--- config.mk ---
export PLATFORM = ihp-sg13g2
export DESIGN_NAME = multicycle_control
export DESIGN_NICKNAME = d
export VERILOG_FILES = /design/src/rtl/mc_defs.sv /design/src/rtl/mc_output_decode.sv /design/src/rtl/multicycle_control.sv
export SDC_FILE = /design/constraint.sdc
export NUM_CORES = 1
export LEC_CHECK = 0
export BUFFER_PORTS_ARGS = -buffer_cell sg13g2_buf_4
export CAP_MARGIN = 5
export CORE_AREA = 18 18 81 84
export CTS_CLUSTER_DIAMETER = 150
export DETAILED_ROUTE_END_ITERATION = 8
export DIE_AREA = 0 0 99 102
export PLACE_DENSITY = 0.63
export SYNTH_ARGS = -nofsm -noshare
export SYNTH_HDL_FRONTEND = slang
export SYNTH_SLANG_ARGS = --single-unit
--- constraint.sdc ---
create_clock -name clk -period 1.2 [get_ports clk]
set_clock_uncertainty 0.15 [all_clocks]
set_input_delay 0.18 -clock clk [delete_from_list [all_inputs] [get_ports clk]]
set_output_delay 0.18 -clock clk [all_outputs]
set_load 0.1 [all_outputs]
--- src/rtl/mc_defs.sv ---
// Shared definitions for the multicycle datapath: control FSM state codes, the
// opcode constants decoded by the controller, and the ALU/mux select codes. Also
// used by alu_control and the datapath top.
//
// Contents:
//   state_e      - FSM state codes, FETCH=0 .. JUMP=11
//   Op*          - instruction[31:26] opcodes
//   AluOp*       - ALUOp encodings seen by alu_control
//   SrcB*        - ALUSrcB mux selects
//   PcSrc*       - PCSource mux selects
//   ctrl_t       - packed control vector produced by mc_output_decode
//   isMemState() - states whose duration is stretched by the memory wait counter
package mc_defs;

    typedef enum logic [3:0] {
        StFetch  = 4'd0,
        StDecode = 4'd1,
        StMemAdr = 4'd2,
        StMemRd  = 4'd3,
        StMemWb  = 4'd4,
        StMemWr  = 4'd5,
        StExec   = 4'd6,
        StRwb    = 4'd7,
        StBranch = 4'd8,
        StAddiEx = 4'd9,
        StAddiWb = 4'd10,
        StJump   = 4'd11
    } state_e;

    localparam logic [5:0] OpRtype = 6'd0;
    localparam logic [5:0] OpLw    = 6'd35;
    localparam logic [5:0] OpSw    = 6'd43;
    localparam logic [5:0] OpBeq   = 6'd4;
    localparam logic [5:0] OpAddi  = 6'd8;
    localparam logic [5:0] OpJ     = 6'd2;

    localparam logic [1:0] AluOpAdd   = 2'b00;
    localparam logic [1:0] AluOpSub   = 2'b01;
    localparam logic [1:0] AluOpFunct = 2'b10;

    localparam logic [1:0] SrcBReg    = 2'b00;
    localparam logic [1:0] SrcBFour   = 2'b01;
    localparam logic [1:0] SrcBSext   = 2'b10;
    localparam logic [1:0] SrcBSextSh = 2'b11;

    localparam logic [1:0] PcSrcAlu    = 2'b00;
    localparam logic [1:0] PcSrcAluOut = 2'b01;
    localparam logic [1:0] PcSrcJump   = 2'b10;

    typedef struct packed {
        logic       pcWrite;
        logic       pcWriteCond;
        logic       iorD;
        logic       memRead;
        logic       memWrite;
        logic       irWrite;
        logic       memtoReg;
        logic       regDst;
        logic       regWrite;
        logic       aluSrcA;
        logic [1:0] aluSrcB;
        logic [1:0] aluOp;
        logic [1:0] pcSource;
    } ctrl_t;

    function automatic logic isMemState(state_e s);
        return (s == StFetch) || (s == StMemRd) || (s == StMemWr);
    endfunction

endpackage

--- src/rtl/mc_output_decode.sv ---
// Moore output decode for the multicycle controller: maps the current state and
// the "final cycle of this state" flag onto the datapath control vector.
// Anything not set for a state stays 0.
//
// Ports:
//   state_i     - current FSM state
//   lastCycle_i - 1 in the final cycle of the state (always 1 for single-cycle states)
//   ctrl_o      - control vector
module mc_output_decode
    import mc_defs::*;
(
    input  state_e state_i,
    input  logic   lastCycle_i,
    output ctrl_t  ctrl_o
);

    always_comb begin
        ctrl_o = '0;
        unique case (state_i)
            StFetch: begin
                ctrl_o.memRead  = 1'b1;
                ctrl_o.aluSrcB  = SrcBFour;
                ctrl_o.aluOp    = AluOpAdd;
                ctrl_o.pcSource = PcSrcAlu;
                // IR and PC update only once the memory word is actually there.
                ctrl_o.irWrite  = lastCycle_i;
                ctrl_o.pcWrite  = lastCycle_i;
            end
            StDecode: begin
                // Speculative branch target: PC + (signext << 2).
                ctrl_o.aluSrcB = SrcBSextSh;
                ctrl_o.aluOp   = AluOpAdd;
            end
            StMemAdr, StAddiEx: begin
                ctrl_o.aluSrcA = 1'b1;
                ctrl_o.aluSrcB = SrcBSext;
                ctrl_o.aluOp   = AluOpAdd;
            end
            StMemRd: begin
                ctrl_o.memRead = 1'b1;
                ctrl_o.iorD    = 1'b1;
            end
            StMemWb: begin
                ctrl_o.regWrite = 1'b1;
                ctrl_o.memtoReg = 1'b1;
            end
            StMemWr: begin
                ctrl_o.iorD     = 1'b1;
                ctrl_o.memWrite = lastCycle_i;
            end
            StExec: begin
                ctrl_o.aluSrcA = 1'b1;
                ctrl_o.aluSrcB = SrcBReg;
                ctrl_o.aluOp   = AluOpFunct;
            end
            StRwb: begin
                ctrl_o.regWrite = 1'b1;
                ctrl_o.regDst   = 1'b1;
            end
            StBranch: begin
                ctrl_o.aluSrcA     = 1'b1;
                ctrl_o.aluSrcB     = SrcBReg;
                ctrl_o.aluOp       = AluOpSub;
                ctrl_o.pcWriteCond = 1'b1;
                ctrl_o.pcSource    = PcSrcAluOut;
            end
            StAddiWb: begin
                ctrl_o.regWrite = 1'b1;
            end
            StJump: begin
                ctrl_o.pcWrite  = 1'b1;
                ctrl_o.pcSource = PcSrcJump;
            end
            default: ;
        endcase
    end

endmodule

--- src/rtl/multicycle_control.sv ---
// Control FSM for the classic multicycle MIPS datapath. Memory-access states
// (FETCH, MEMRD, MEMWR) are stretched by MEM_LAT wait cycles using a 4-bit
// counter; all other states last one cycle.
//
// Ports:
//   clk, reset          - clock; synchronous active-high reset
//   opcode              - instruction[31:26] from the IR, looked at in DECODE/MEMADR only
//   PCWrite..ALUSrcA    - 1-bit datapath strobes and mux selects
//   ALUSrcB, ALUOp,
//   PCSource            - 2-bit mux selects / ALU operation class
//   state               - current state code (debug)
//   illegal_op          - one-cycle pulse after DECODE saw an unsupported opcode
module multicycle_control
    import mc_defs::*;
#(
    parameter int unsigned MEM_LAT = 0
) (
    input  logic       clk,
    input  logic       reset,
    input  logic [5:0] opcode,
    output logic       PCWrite,
    output logic       PCWriteCond,
    output logic       IorD,
    output logic       MemRead,
    output logic       MemWrite,
    output logic       IRWrite,
    output logic       MemtoReg,
    output logic       RegDst,
    output logic       RegWrite,
    output logic       ALUSrcA,
    output logic [1:0] ALUSrcB,
    output logic [1:0] ALUOp,
    output logic [1:0] PCSource,
    output logic [3:0] state,
    output logic       illegal_op
);

    localparam logic [3:0] MemLatCnt = 4'(MEM_LAT);

    state_e     stateQ, stateD;
    logic [3:0] waitCntQ, waitCntD;
    logic       illegalQ, illegalD;
    logic       lastCycle;
    state_e     decState;
    ctrl_t      decCtrl;
    ctrl_t      ctrl;

    assign lastCycle = isMemState(stateQ) ? (waitCntQ == MemLatCnt) : 1'b1;

    always_comb begin
        stateD   = stateQ;
        illegalD = 1'b0;
        if (lastCycle) begin
            unique case (stateQ)
                StFetch: stateD = StDecode;
                StDecode: begin
                    case (opcode)
                        OpLw, OpSw: stateD = StMemAdr;
                        OpRtype:    stateD = StExec;
                        OpBeq:      stateD = StBranch;
                        OpAddi:     stateD = StAddiEx;
                        OpJ:        stateD = StJump;
                        default: begin
                            stateD   = StFetch;
                            illegalD = 1'b1;
                        end
                    endcase
                end
                StMemAdr: begin
                    if (opcode == OpSw) begin
                        stateD = StMemWr;
                    end else if (opcode == OpLw) begin
                        stateD = StMemRd;
                    end else begin
                        stateD = StFetch;
                    end
                end
                StMemRd:  stateD = StMemWb;
                StExec:   stateD = StRwb;
                StAddiEx: stateD = StAddiWb;
                default:  stateD = StFetch;
            endcase
        end
    end

    // Every state is left on its last cycle, so clearing there restarts the count
    // on entry to the next state.
    assign waitCntD = lastCycle ? 4'd0 : waitCntQ + 4'd1;

    always_ff @(posedge clk) begin
        if (reset) begin
            stateQ   <= StFetch;
            waitCntQ <= 4'd0;
            illegalQ <= 1'b0;
        end else begin
            stateQ   <= stateD;
            waitCntQ <= waitCntD;
            illegalQ <= illegalD;
        end
    end

    // While reset is held the outputs look like FETCH with every strobe off.
    assign decState = reset ? StFetch : stateQ;

    mc_output_decode uDecode (
        .state_i     (decState),
        .lastCycle_i (lastCycle),
        .ctrl_o      (decCtrl)
    );

    always_comb begin
        ctrl = decCtrl;
        if (reset) begin
            ctrl.pcWrite     = 1'b0;
            ctrl.pcWriteCond = 1'b0;
            ctrl.irWrite     = 1'b0;
            ctrl.regWrite    = 1'b0;
            ctrl.memWrite    = 1'b0;
            ctrl.memRead     = 1'b0;
        end
    end

    assign PCWrite     = ctrl.pcWrite;
    assign PCWriteCond = ctrl.pcWriteCond;
    assign IorD        = ctrl.iorD;
    assign MemRead     = ctrl.memRead;
    assign MemWrite    = ctrl.memWrite;
    assign IRWrite     = ctrl.irWrite;
    assign MemtoReg    = ctrl.memtoReg;
    assign RegDst      = ctrl.regDst;
    assign RegWrite    = ctrl.regWrite;
    assign ALUSrcA     = ctrl.aluSrcA;
    assign ALUSrcB     = ctrl.aluSrcB;
    assign ALUOp       = ctrl.aluOp;
    assign PCSource    = ctrl.pcSource;
    assign state       = decState;
    assign illegal_op  = illegalQ & ~reset;

endmodule

==> impl_metrics.ini, run 1 <==
[layout]
fin_util = 0.6905
layout-drive-gt1-share = 0.4503
area_delta_synth_final_pct = 92.68
num-nets-final = 200
insertedDiodeCount = 0
layoutNonFillerInstCount = 191

[timing]
rsz0062_at_grt = true
finalSetupViolCount = 18
drv_slew = 0
final.setup.tns_ps = -1746
period_needed_ps = 1412
worst_slack_ps = -211.8
worst_pin_slew_ps = 187.4
fmax_ghz = 0.7083
fin_crit_sh = 1.177
relSlewSlack = 0.9252
drv_fanout = 0
hold_violations = 0

[pwr]
intPower_uw = 553.3
switching_share = 0.2658
switchingPower_uw = 200.3
power_density_nw_per_um2 = 272.2
combPwrFrac = 0.290
fin_total_pwr_uw = 753.8
power_leakage_uw = 0.1115
clkPwrFrac = 0.160
power_frac_seq = 0.550
vdd_drop_max_v = 0.004020

[cts]
cts.sinks = 9
clock_path_buffers = 2
tritoncts = built
cts_made_buffers = 3
insertion_delay_ps = 160
h-tree-depth = 1
cts_root_buffer = buf_2
path_clk_slew_ps = 60

[worst_setup_path]
cp_max_fo = 4
worst_setup_path_end_kind = primary output
criticalPathCategory = reg -> out
cp.required_ps = 870
arrival_ps = 1080
critPathLaunchType = register

[placement]
place_congestion = 0.5291
place.port_buffers = 28
placed_cells_incl_taps = 170
dpl.hpwl_mm = 2.928

[global_routing]
grt_antenna_before_repair = 0
grt_max_degree = 9
grt-ovfl-total = 0
grt_usage = 0.05809
grt_pass1_wl_mm = 6.386
grt_pass1_vias = 1015

[floorplan]
tapCellCount = 0
design.die.area_um2 = 10100
core_um2 = 4010
die_y_um = 102
core.rowCount = 17
start_util = 0.3584
die_w_um = 99
ios = 29

[route]
first_pass_iters = 4
num_vias = 1053
drc = 0
routed_wl_mm = 4.341
drt-wirelength-per-cell_um = 22.73
first_iter_violations = 141
vias_per_cell = 5.513
ant_nets = 0

[yosys]
avgSynthCellArea_um2 = 12.83
yosysWarnings = 1
synth_top_area_cell = dfrbpq_1
synth_area_leaders = dfrbpq_1 (31%), nor2_1 (8.6%), nor3_1 (5.7%)
syn-cell-area_um2 = 1437
ys_types = 27
netlist_instances = 112
synth_top_area_share = 0.3069
ys_seq_area_frac = 0.3069
ys_ff_latch = 9

[flow_run]
max_cap_viol_count = 0

[outcome]
violations = negative setup slack
status = finished, violations left

[hold_path]
hold_class = in -> reg
## registers in the layout, indices dropped and copies added (netlist names)
register  flops
waitCntQ      4
stateQ        4
illegalQ      1
## metrics by stage
| stage | worst slack, ps | cell area [um^2] | hold slack (ps) |
|---|---|---|---|
| after floorplan | -663.0 | 1667 | 143.6 |
| after global placement | -16.96 | 2134 | 219.3 |
| after detailed placement | -19.96 | 2134 | 229.9 |
| after CTS | -171.8 | 2555 | 137.8 |
| after global routing | -268.7 | 2769 | 137.9 |
| final | -211.8 | 2769 | 141.1 |
## layout make-up
type | count | area (um^2)
Clock inverter | 1 | 5.443
Sequential cell | 9 | 448.2
Clock buffer | 3 | 27.22
Multi-Input combinational cell | 88 | 994.3
Timing Repair Buffer | 75 | 1185
Tie cell | 9 | 65.32
Inverter | 6 | 43.55
Fill cell | 186 | 1241
## layer usage
layer / routed length [um] / GRT usage / vias up / share of wire
Metal5: 0 / 0 / - / 0
Metal4: 245 / 0.004701 / 0 / 0.056
Metal3: 1706 / 0.08250 / 44 / 0.39
Metal2: 2388 / 0.1528 / 475 / 0.55
Metal1: - / - / 534 / -
## cell usage after synthesis (all sizes together)
cell,count
inv,6
nor3,9
a21o,3
nor4,4
nor2b,2
tiehi,1
nand2b,5
a22oi,5
or2,5
nand4,1
nand3b,3
nand2,10
and3,1
nand3,4
xor2,5
dfrbpq,9
nor2,17
xnor2,2
a21oi,3
o21ai,8
buf,8
and4,1
## critical path: stages, from the launching register on
cell and delay [ps]:
dfrbpq_2 220, or2_1 120, a21o_1 120, nand2b_1 110, o21ai_1 160, nor3_2 70, buf_8 110
## placed cells by master, fill, tap and decap left out, drive strengths merged, types with 4 or more instances in the layout
master  synthesis  routed
buf             8      78
nand3           4       4
o21ai           8       8
nor4            4       4
nand2b          5       5
nor2           17      17
nand2          10      10
xor2            5       5
inv             6       7
dfrbpq          9       9
a22oi           5       5
or2             5       5
tiehi           1       9
nor3            9       9
## repair_timing
action	4_1_cts	5_1_grt
endpoints found under the setup margin	16	21
setup buffers	14	6
pin swaps	10	13
resized for setup	41	19
hold buffers	0	0
## power groups by stage
stage	combinational, uW	sequential [uW]	clock (uW)
3_5_place_dp	174	420	0
5_1_grt	233	414	137
2_1_floorplan	121	418	0
3_3_place_gp	173	420	0
6_report	218	414	121
4_1_cts	208	414	125
## worst paths after layout
path             start   endpoint  slack, ps  cells past startpoint
max          stateQ[1]   MemWrite       -210                      6
min          opcode[4]   illegalQ        140                      3
max reg2reg  stateQ[1]  stateQ[1]        -40                      9
min reg2reg  stateQ[3]  stateQ[0]        260                      3
## cell families after synthesis
kind of cell,Yosys count,share of synthesized area
simple gates,62,0.3864
buf+inv,14,0.09724
xor+xnor,7,0.07072
other cells,1,0.005051
flops,9,0.3069
compound gates,19,0.1337
Note: power is estimated with default switching activity, not from simulation.
==> inputs of run 2 (changes only) <==
--- a/config.mk
+++ b/config.mk
@@ -11,7 +11,7 @@
 export CTS_CLUSTER_DIAMETER = 150
 export DETAILED_ROUTE_END_ITERATION = 8
 export DIE_AREA = 0 0 99 102
-export PLACE_DENSITY = 0.63
+export PLACE_DENSITY = 0.61
 export SYNTH_ARGS = -nofsm -noshare
 export SYNTH_HDL_FRONTEND = slang
 export SYNTH_SLANG_ARGS = --single-unit
==> constraint.sdc (replaced) <==
create_clock -name clk -period 1.6 [get_ports clk]
set_clock_uncertainty 0.15 [all_clocks]
set_input_delay 0.24 -clock clk [delete_from_list [all_inputs] [get_ports clk]]
set_output_delay 0.24 -clock clk [all_outputs]
set_load 0.1 [all_outputs]
==> run 2 against run 1 <==
The flow now finishes without violations. Combinational power decreased by 45%. Count of clock-buffer cells in the layout is the same. Non-clock buffer count down 37. First-iteration DRC count fell by 67%. Utilization shrank 20 points. Final cell count is 19% lower. Register-to-register slack improved by 430 ps. Critical path type unchanged.
==> impl_metrics.ini, run 2 (same netlist as run 1, synthesis figures left out) <==
[floorplan]
start_util = 0.3584
die_y_um = 102
design.die.area_um2 = 10100
ios = 29
die_w_um = 99
core.rowCount = 17
tapCellCount = 0
core_um2 = 4010

[worst_setup_path]
r2r_end = stateQ[1]
cp_max_fo = 5
r2r_cells = 6
worst_setup_path_end_kind = primary output
r2r-start = stateQ[2]
reg2reg_slack_ps = 390
criticalPathCategory = reg -> out
cp.required_ps = 1210
arrival_ps = 1120
critPathLaunchType = register

[hold_path]
min_path_cells = 3
hold_path.startpoint = opcode[4]
whs_endpoint = illegalQ
hold_class = in -> reg

[pwr]
combPwrFrac = 0.226
power_density_nw_per_um2 = 265.7
switchingPower_uw = 139.5
switching_share = 0.2659
intPower_uw = 384.9
power_frac_seq = 0.592
power_leakage_uw = 0.1354
clkPwrFrac = 0.182
vdd_drop_max_v = 0.001110

[route]
ant_nets = 0
num_vias = 844
drc = 0
first_pass_iters = 4
vias_per_cell = 5.481
drt-wirelength-per-cell_um = 21.51
first_iter_violations = 46
routed_wl_mm = 3.313

[placement]
place_congestion = 0.5215
dpl.hpwl_mm = 2.715
place.port_buffers = 28

[cts]
clock_path_buffers = 2
cts_made_buffers = 3
cts_root_buffer = buf_2
path_clk_slew_ps = 60
tritoncts = built
insertion_delay_ps = 170
cts.sinks = 9
h-tree-depth = 1

[timing]
fmax_ghz = 0.6616
drv_fanout = 0
finalSetupViolCount = 0
rsz0062_at_grt = true
hold_violations = 0
whs_ps = 171.0
drv_slew = 0
fin_crit_sh = 0.9447
final.setup.tns_ps = 0
relSlewSlack = 0.9221
period_needed_ps = 1511
worst_pin_slew_ps = 195.4

[global_routing]
grt_max_degree = 9
grt_antenna_before_repair = 0
grt_usage = 0.04944
grt_pass1_vias = 855
grt_pass1_wl_mm = 5.479
grt-ovfl-total = 0

[layout]
layout-drive-gt1-share = 0.3052
final_common_cell = buf_4
area_delta_synth_final_pct = 37.37
fillers = 261
num-nets-final = 163
insertedDiodeCount = 0
mostFrequentLayoutCells = buf_4 (27), nor2_1 (17), tiehi (9)
top_regs = stateQ: 4 flops, waitCntQ: 4 flops, illegalQ: 1 flops
seqCellArea_um2 = 446.3
multiInputGateArea_um2 = 905.4

[flow_run]
max_cap_viol_count = 0

[outcome]
status = completed
-- run 2: final cells by class --
cell class	count	share of cell area
Clock inverter	1	0.002757
Tie cell	9	0.03309
Multi-Input combinational cell	88	0.4586
Clock buffer	3	0.01379
Sequential cell	9	0.2261
Inverter	6	0.01654
Timing Repair Buffer	38	0.2491
-- run 2: worst max path at each step --
stage | start | endpoint | slack (ps) | depth (start not counted)
after floorplan | stateQ[2] | ALUOp[0] | -440 | 5
after global placement | waitCntQ[0] | MemWrite | 220 | 6
after detailed placement | waitCntQ[0] | MemWrite | 190 | 6
after CTS | waitCntQ[0] | MemWrite | 10 | 6
after global routing | stateQ[2] | PCWriteCond | -2 | 4
final | waitCntQ[0] | MemWrite | 90 | 6
-- run 2: worst max-delay path, stage by stage (launching register included) --
cell and delay [ps]:
dfrbpq_1 230, nor4_2 170, a21o_1 110, nand2b_1 90
o21ai_1 100, nor3_2 130, buf_8 140
-- run 2: repair_timing --
item,in CTS,in global routing
pin swaps,0,1
resized for setup,1,7
setup endpoints to repair,1,8
setup buffers,0,1
hold buffers,0,0
-- run 2: layer usage --
layer | wire length [um] | GRT usage
Metal2 | 1861 | 0.1340
Metal5 | 0 | 0
Metal4 | 73 | 0
Metal3 | 1378 | 0.07023
-- run 2: through the flow --
| stage | worst slack (ps) | power [uW] | util | area, um^2 | cells |
|---|---|---|---|---|---|
| floorplan | -443.0 | 394.9 | - | 1544 | 120 |
| global placement | 220.5 | 432.9 | 0.4756 | 1907 | 149 |
| detailed placement | 190.2 | 433.1 | 0.4756 | 1907 | 149 |
| CTS | 13.04 | 532.4 | 0.4860 | 1949 | 153 |
| global route | -2.073 | 552.4 | 0.4923 | 1974 | 154 |
| finish | 88.53 | 524.5 | 0.4923 | 1974 | 154 |
-- run 2: power by group through the flow --
stage | combinational, uW | sequential, uW | clock (uW)
3_5_place_dp | 118 | 316 | 0
4_1_cts | 118 | 309 | 105
5_1_grt | 128 | 310 | 115
3_3_place_gp | 117 | 315 | 0
6_report | 119 | 311 | 95.4
2_1_floorplan | 81.8 | 313 | 0
==> inputs of run 3 (changes only) <==
--- a/config.mk
+++ b/config.mk
@@ -11,7 +11,6 @@
 export CTS_CLUSTER_DIAMETER = 150
 export DETAILED_ROUTE_END_ITERATION = 8
 export DIE_AREA = 0 0 99 102
-export PLACE_DENSITY = 0.61
 export SYNTH_ARGS = -nofsm -noshare
 export SYNTH_HDL_FRONTEND = slang
 export SYNTH_SLANG_ARGS = --single-unit
==> run 3 against run 2 <==
Routed wire length grew 4.0%. Design area is 0.37% higher. Via count up 1.7%. Utilization rose by 0.18 points. Combinational power about the same. First-iteration DRC count up 28%. Final cell count grew 0.65%. Count of clock-buffer cells in the layout unchanged. Sequential share of layout area decreased by 0.17 points. Largest power group unchanged.
==> impl_metrics.ini, run 3 (same netlist as run 1, synthesis figures left out) <==
[timing]
fin_crit_sh = 0.9331
hold_violations = 0
fmax_ghz = 0.6698
final.setup.tns_ps = 0
finalSetupViolCount = 0
relSlewSlack = 0.9150
drv_slew = 0
rsz0062_at_grt = false
drv_fanout = 0
worst_pin_slew_ps = 213.2
period_needed_ps = 1493

[pwr]
clkPwrFrac = 0.166
power_frac_seq = 0.603
switchingPower_uw = 131.6
power_density_nw_per_um2 = 260.8
power_leakage_uw = 0.1364
fin_total_pwr_uw = 516.7
combPwrFrac = 0.231
intPower_uw = 385.0
switching_share = 0.2546
vdd_drop_max_v = 0.002465

[floorplan]
ios = 29
start_util = 0.3584
core.rowCount = 17
design.die.area_um2 = 10100
tapCellCount = 0
die_w_um = 99
core_um2 = 4010
die_y_um = 102

[outcome]
status = completed

[route]
first_pass_iters = 4
ant_nets = 0
wl_metal3_mm = 1.413
routed_wl_mm = 3.444
vias_per_cell = 5.535
dr.max_layer_used = Metal4
drt-wirelength-per-cell_um = 22.22
num_vias = 858
wl_metal2_mm = 1.993
first_iter_violations = 59
drc = 0
wl_metal4_um = 37

[worst_setup_path]
crit_chain = nor4_2, buf_1, and4_1, or2_2, buf_4
cp_max_fo = 3
critPathLaunchType = register
cp_slowest_stage_delay_ps = 220
worst_setup_path_end_kind = primary output
cp.required_ps = 1210
critical-path-slowest-cell = dfrbpq_1
arrival_ps = 1100
r2r_cells = 6
criticalPathCategory = reg -> out

[layout]
insertedDiodeCount = 0
layout-drive-gt1-share = 0.2774
top_regs = stateQ: 4 flops, waitCntQ: 4 flops, illegalQ: 1 flops
mostFrequentLayoutCells = buf_4 (26), nor2_1 (17), buf_1 (11)
area_delta_synth_final_pct = 37.88
fillers = 252
num-nets-final = 164
final_common_cell = buf_4

[cts]
cts_root_buffer = buf_2
clock_path_buffers = 2
h-tree-depth = 1
insertion_delay_ps = 160
tritoncts = built
cts.sinks = 9
ctsHoldBuffers = 0
path_clk_slew_ps = 50
cts_made_buffers = 3

[global_routing]
grt_usage = 0.05038
grt_antenna_before_repair = 0
grt_pass1_vias = 908
grt_max_degree = 9
grt_pass1_wl_mm = 5.623
grt-ovfl-total = 0

[flow_run]
max_cap_viol_count = 0

[placement]
dpl.hpwl_mm = 2.852
place_congestion = 0.5105
place.port_buffers = 28

[hold_path]
hold_class = reg -> reg
min_path_cells = 1
## run 3: cell count changes in the layout (fill, tap and decap cells not counted), sizes merged
cell,before,now
buf,41,42
## run 3: power groups by stage
| stage | combinational [uW] | clock, uW | sequential [uW] |
|---|---|---|---|
| finish | 119 | 85.7 | 312 |
| global route | 128 | 99.6 | 311 |
| CTS | 118 | 89.6 | 311 |
| detailed placement | 118 | 0 | 316 |
| global placement | 116 | 0 | 316 |
| floorplan | 81.8 | 0 | 313 |
## run 3: per-stage QoR
| stage | setup slack [ps] | hold WS [ps] | instances | util | instance area, um^2 |
|---|---|---|---|---|---|
| after detailed placement | 209.0 | 167.7 | 150 | 0.4774 | 1914 |
| after global routing | 11.33 | 200.3 | 155 | 0.4941 | 1981 |
| after floorplan | -443.0 | 143.6 | 120 | - | 1544 |
| after CTS | 19.32 | 183.8 | 154 | 0.4855 | 1947 |
| final | 107.0 | 186.2 | 155 | 0.4941 | 1981 |
| after global placement | 224.8 | 158.4 | 150 | 0.4774 | 1914 |
## run 3: worst paths after layout
path,from,endpoint,slack [ps]
max,waitCntQ[2],PCWrite,110
min reg2reg,waitCntQ[0],waitCntQ[0],190
max reg2reg,stateQ[2],stateQ[1],400
min,waitCntQ[0],waitCntQ[0],190
## run 3: final cells by class
cell class                      instances  area (um^2)  area share
Multi-Input combinational cell         88        901.8      0.4551
Timing Repair Buffer                   39        504.4      0.2546
Sequential cell                         9        444.5      0.2244
Tie cell                                9        65.32     0.03297
Inverter                                6        32.66     0.01648
Clock buffer                            3        27.22     0.01374
Clock inverter                          1        5.443    0.002747
## run 3: per-layer routing
metal	vias to the layer above	global-route usage
Metal2	392	0.1331
Metal4	0	0.0004701
Metal5	-	0
Metal1	460	-
Metal3	6	0.07395
## run 3: repair_timing
item,CTS,global route
setup endpoints to repair,0,6
gates resized for setup,0,5
setup buffers,0,1
## run 3: critical path: cells and delay by family (launching register included)
family / cells / cell delay (ps)
simple gates: 3 / 440
flops: 1 / 220
buf+inv: 2 / 280
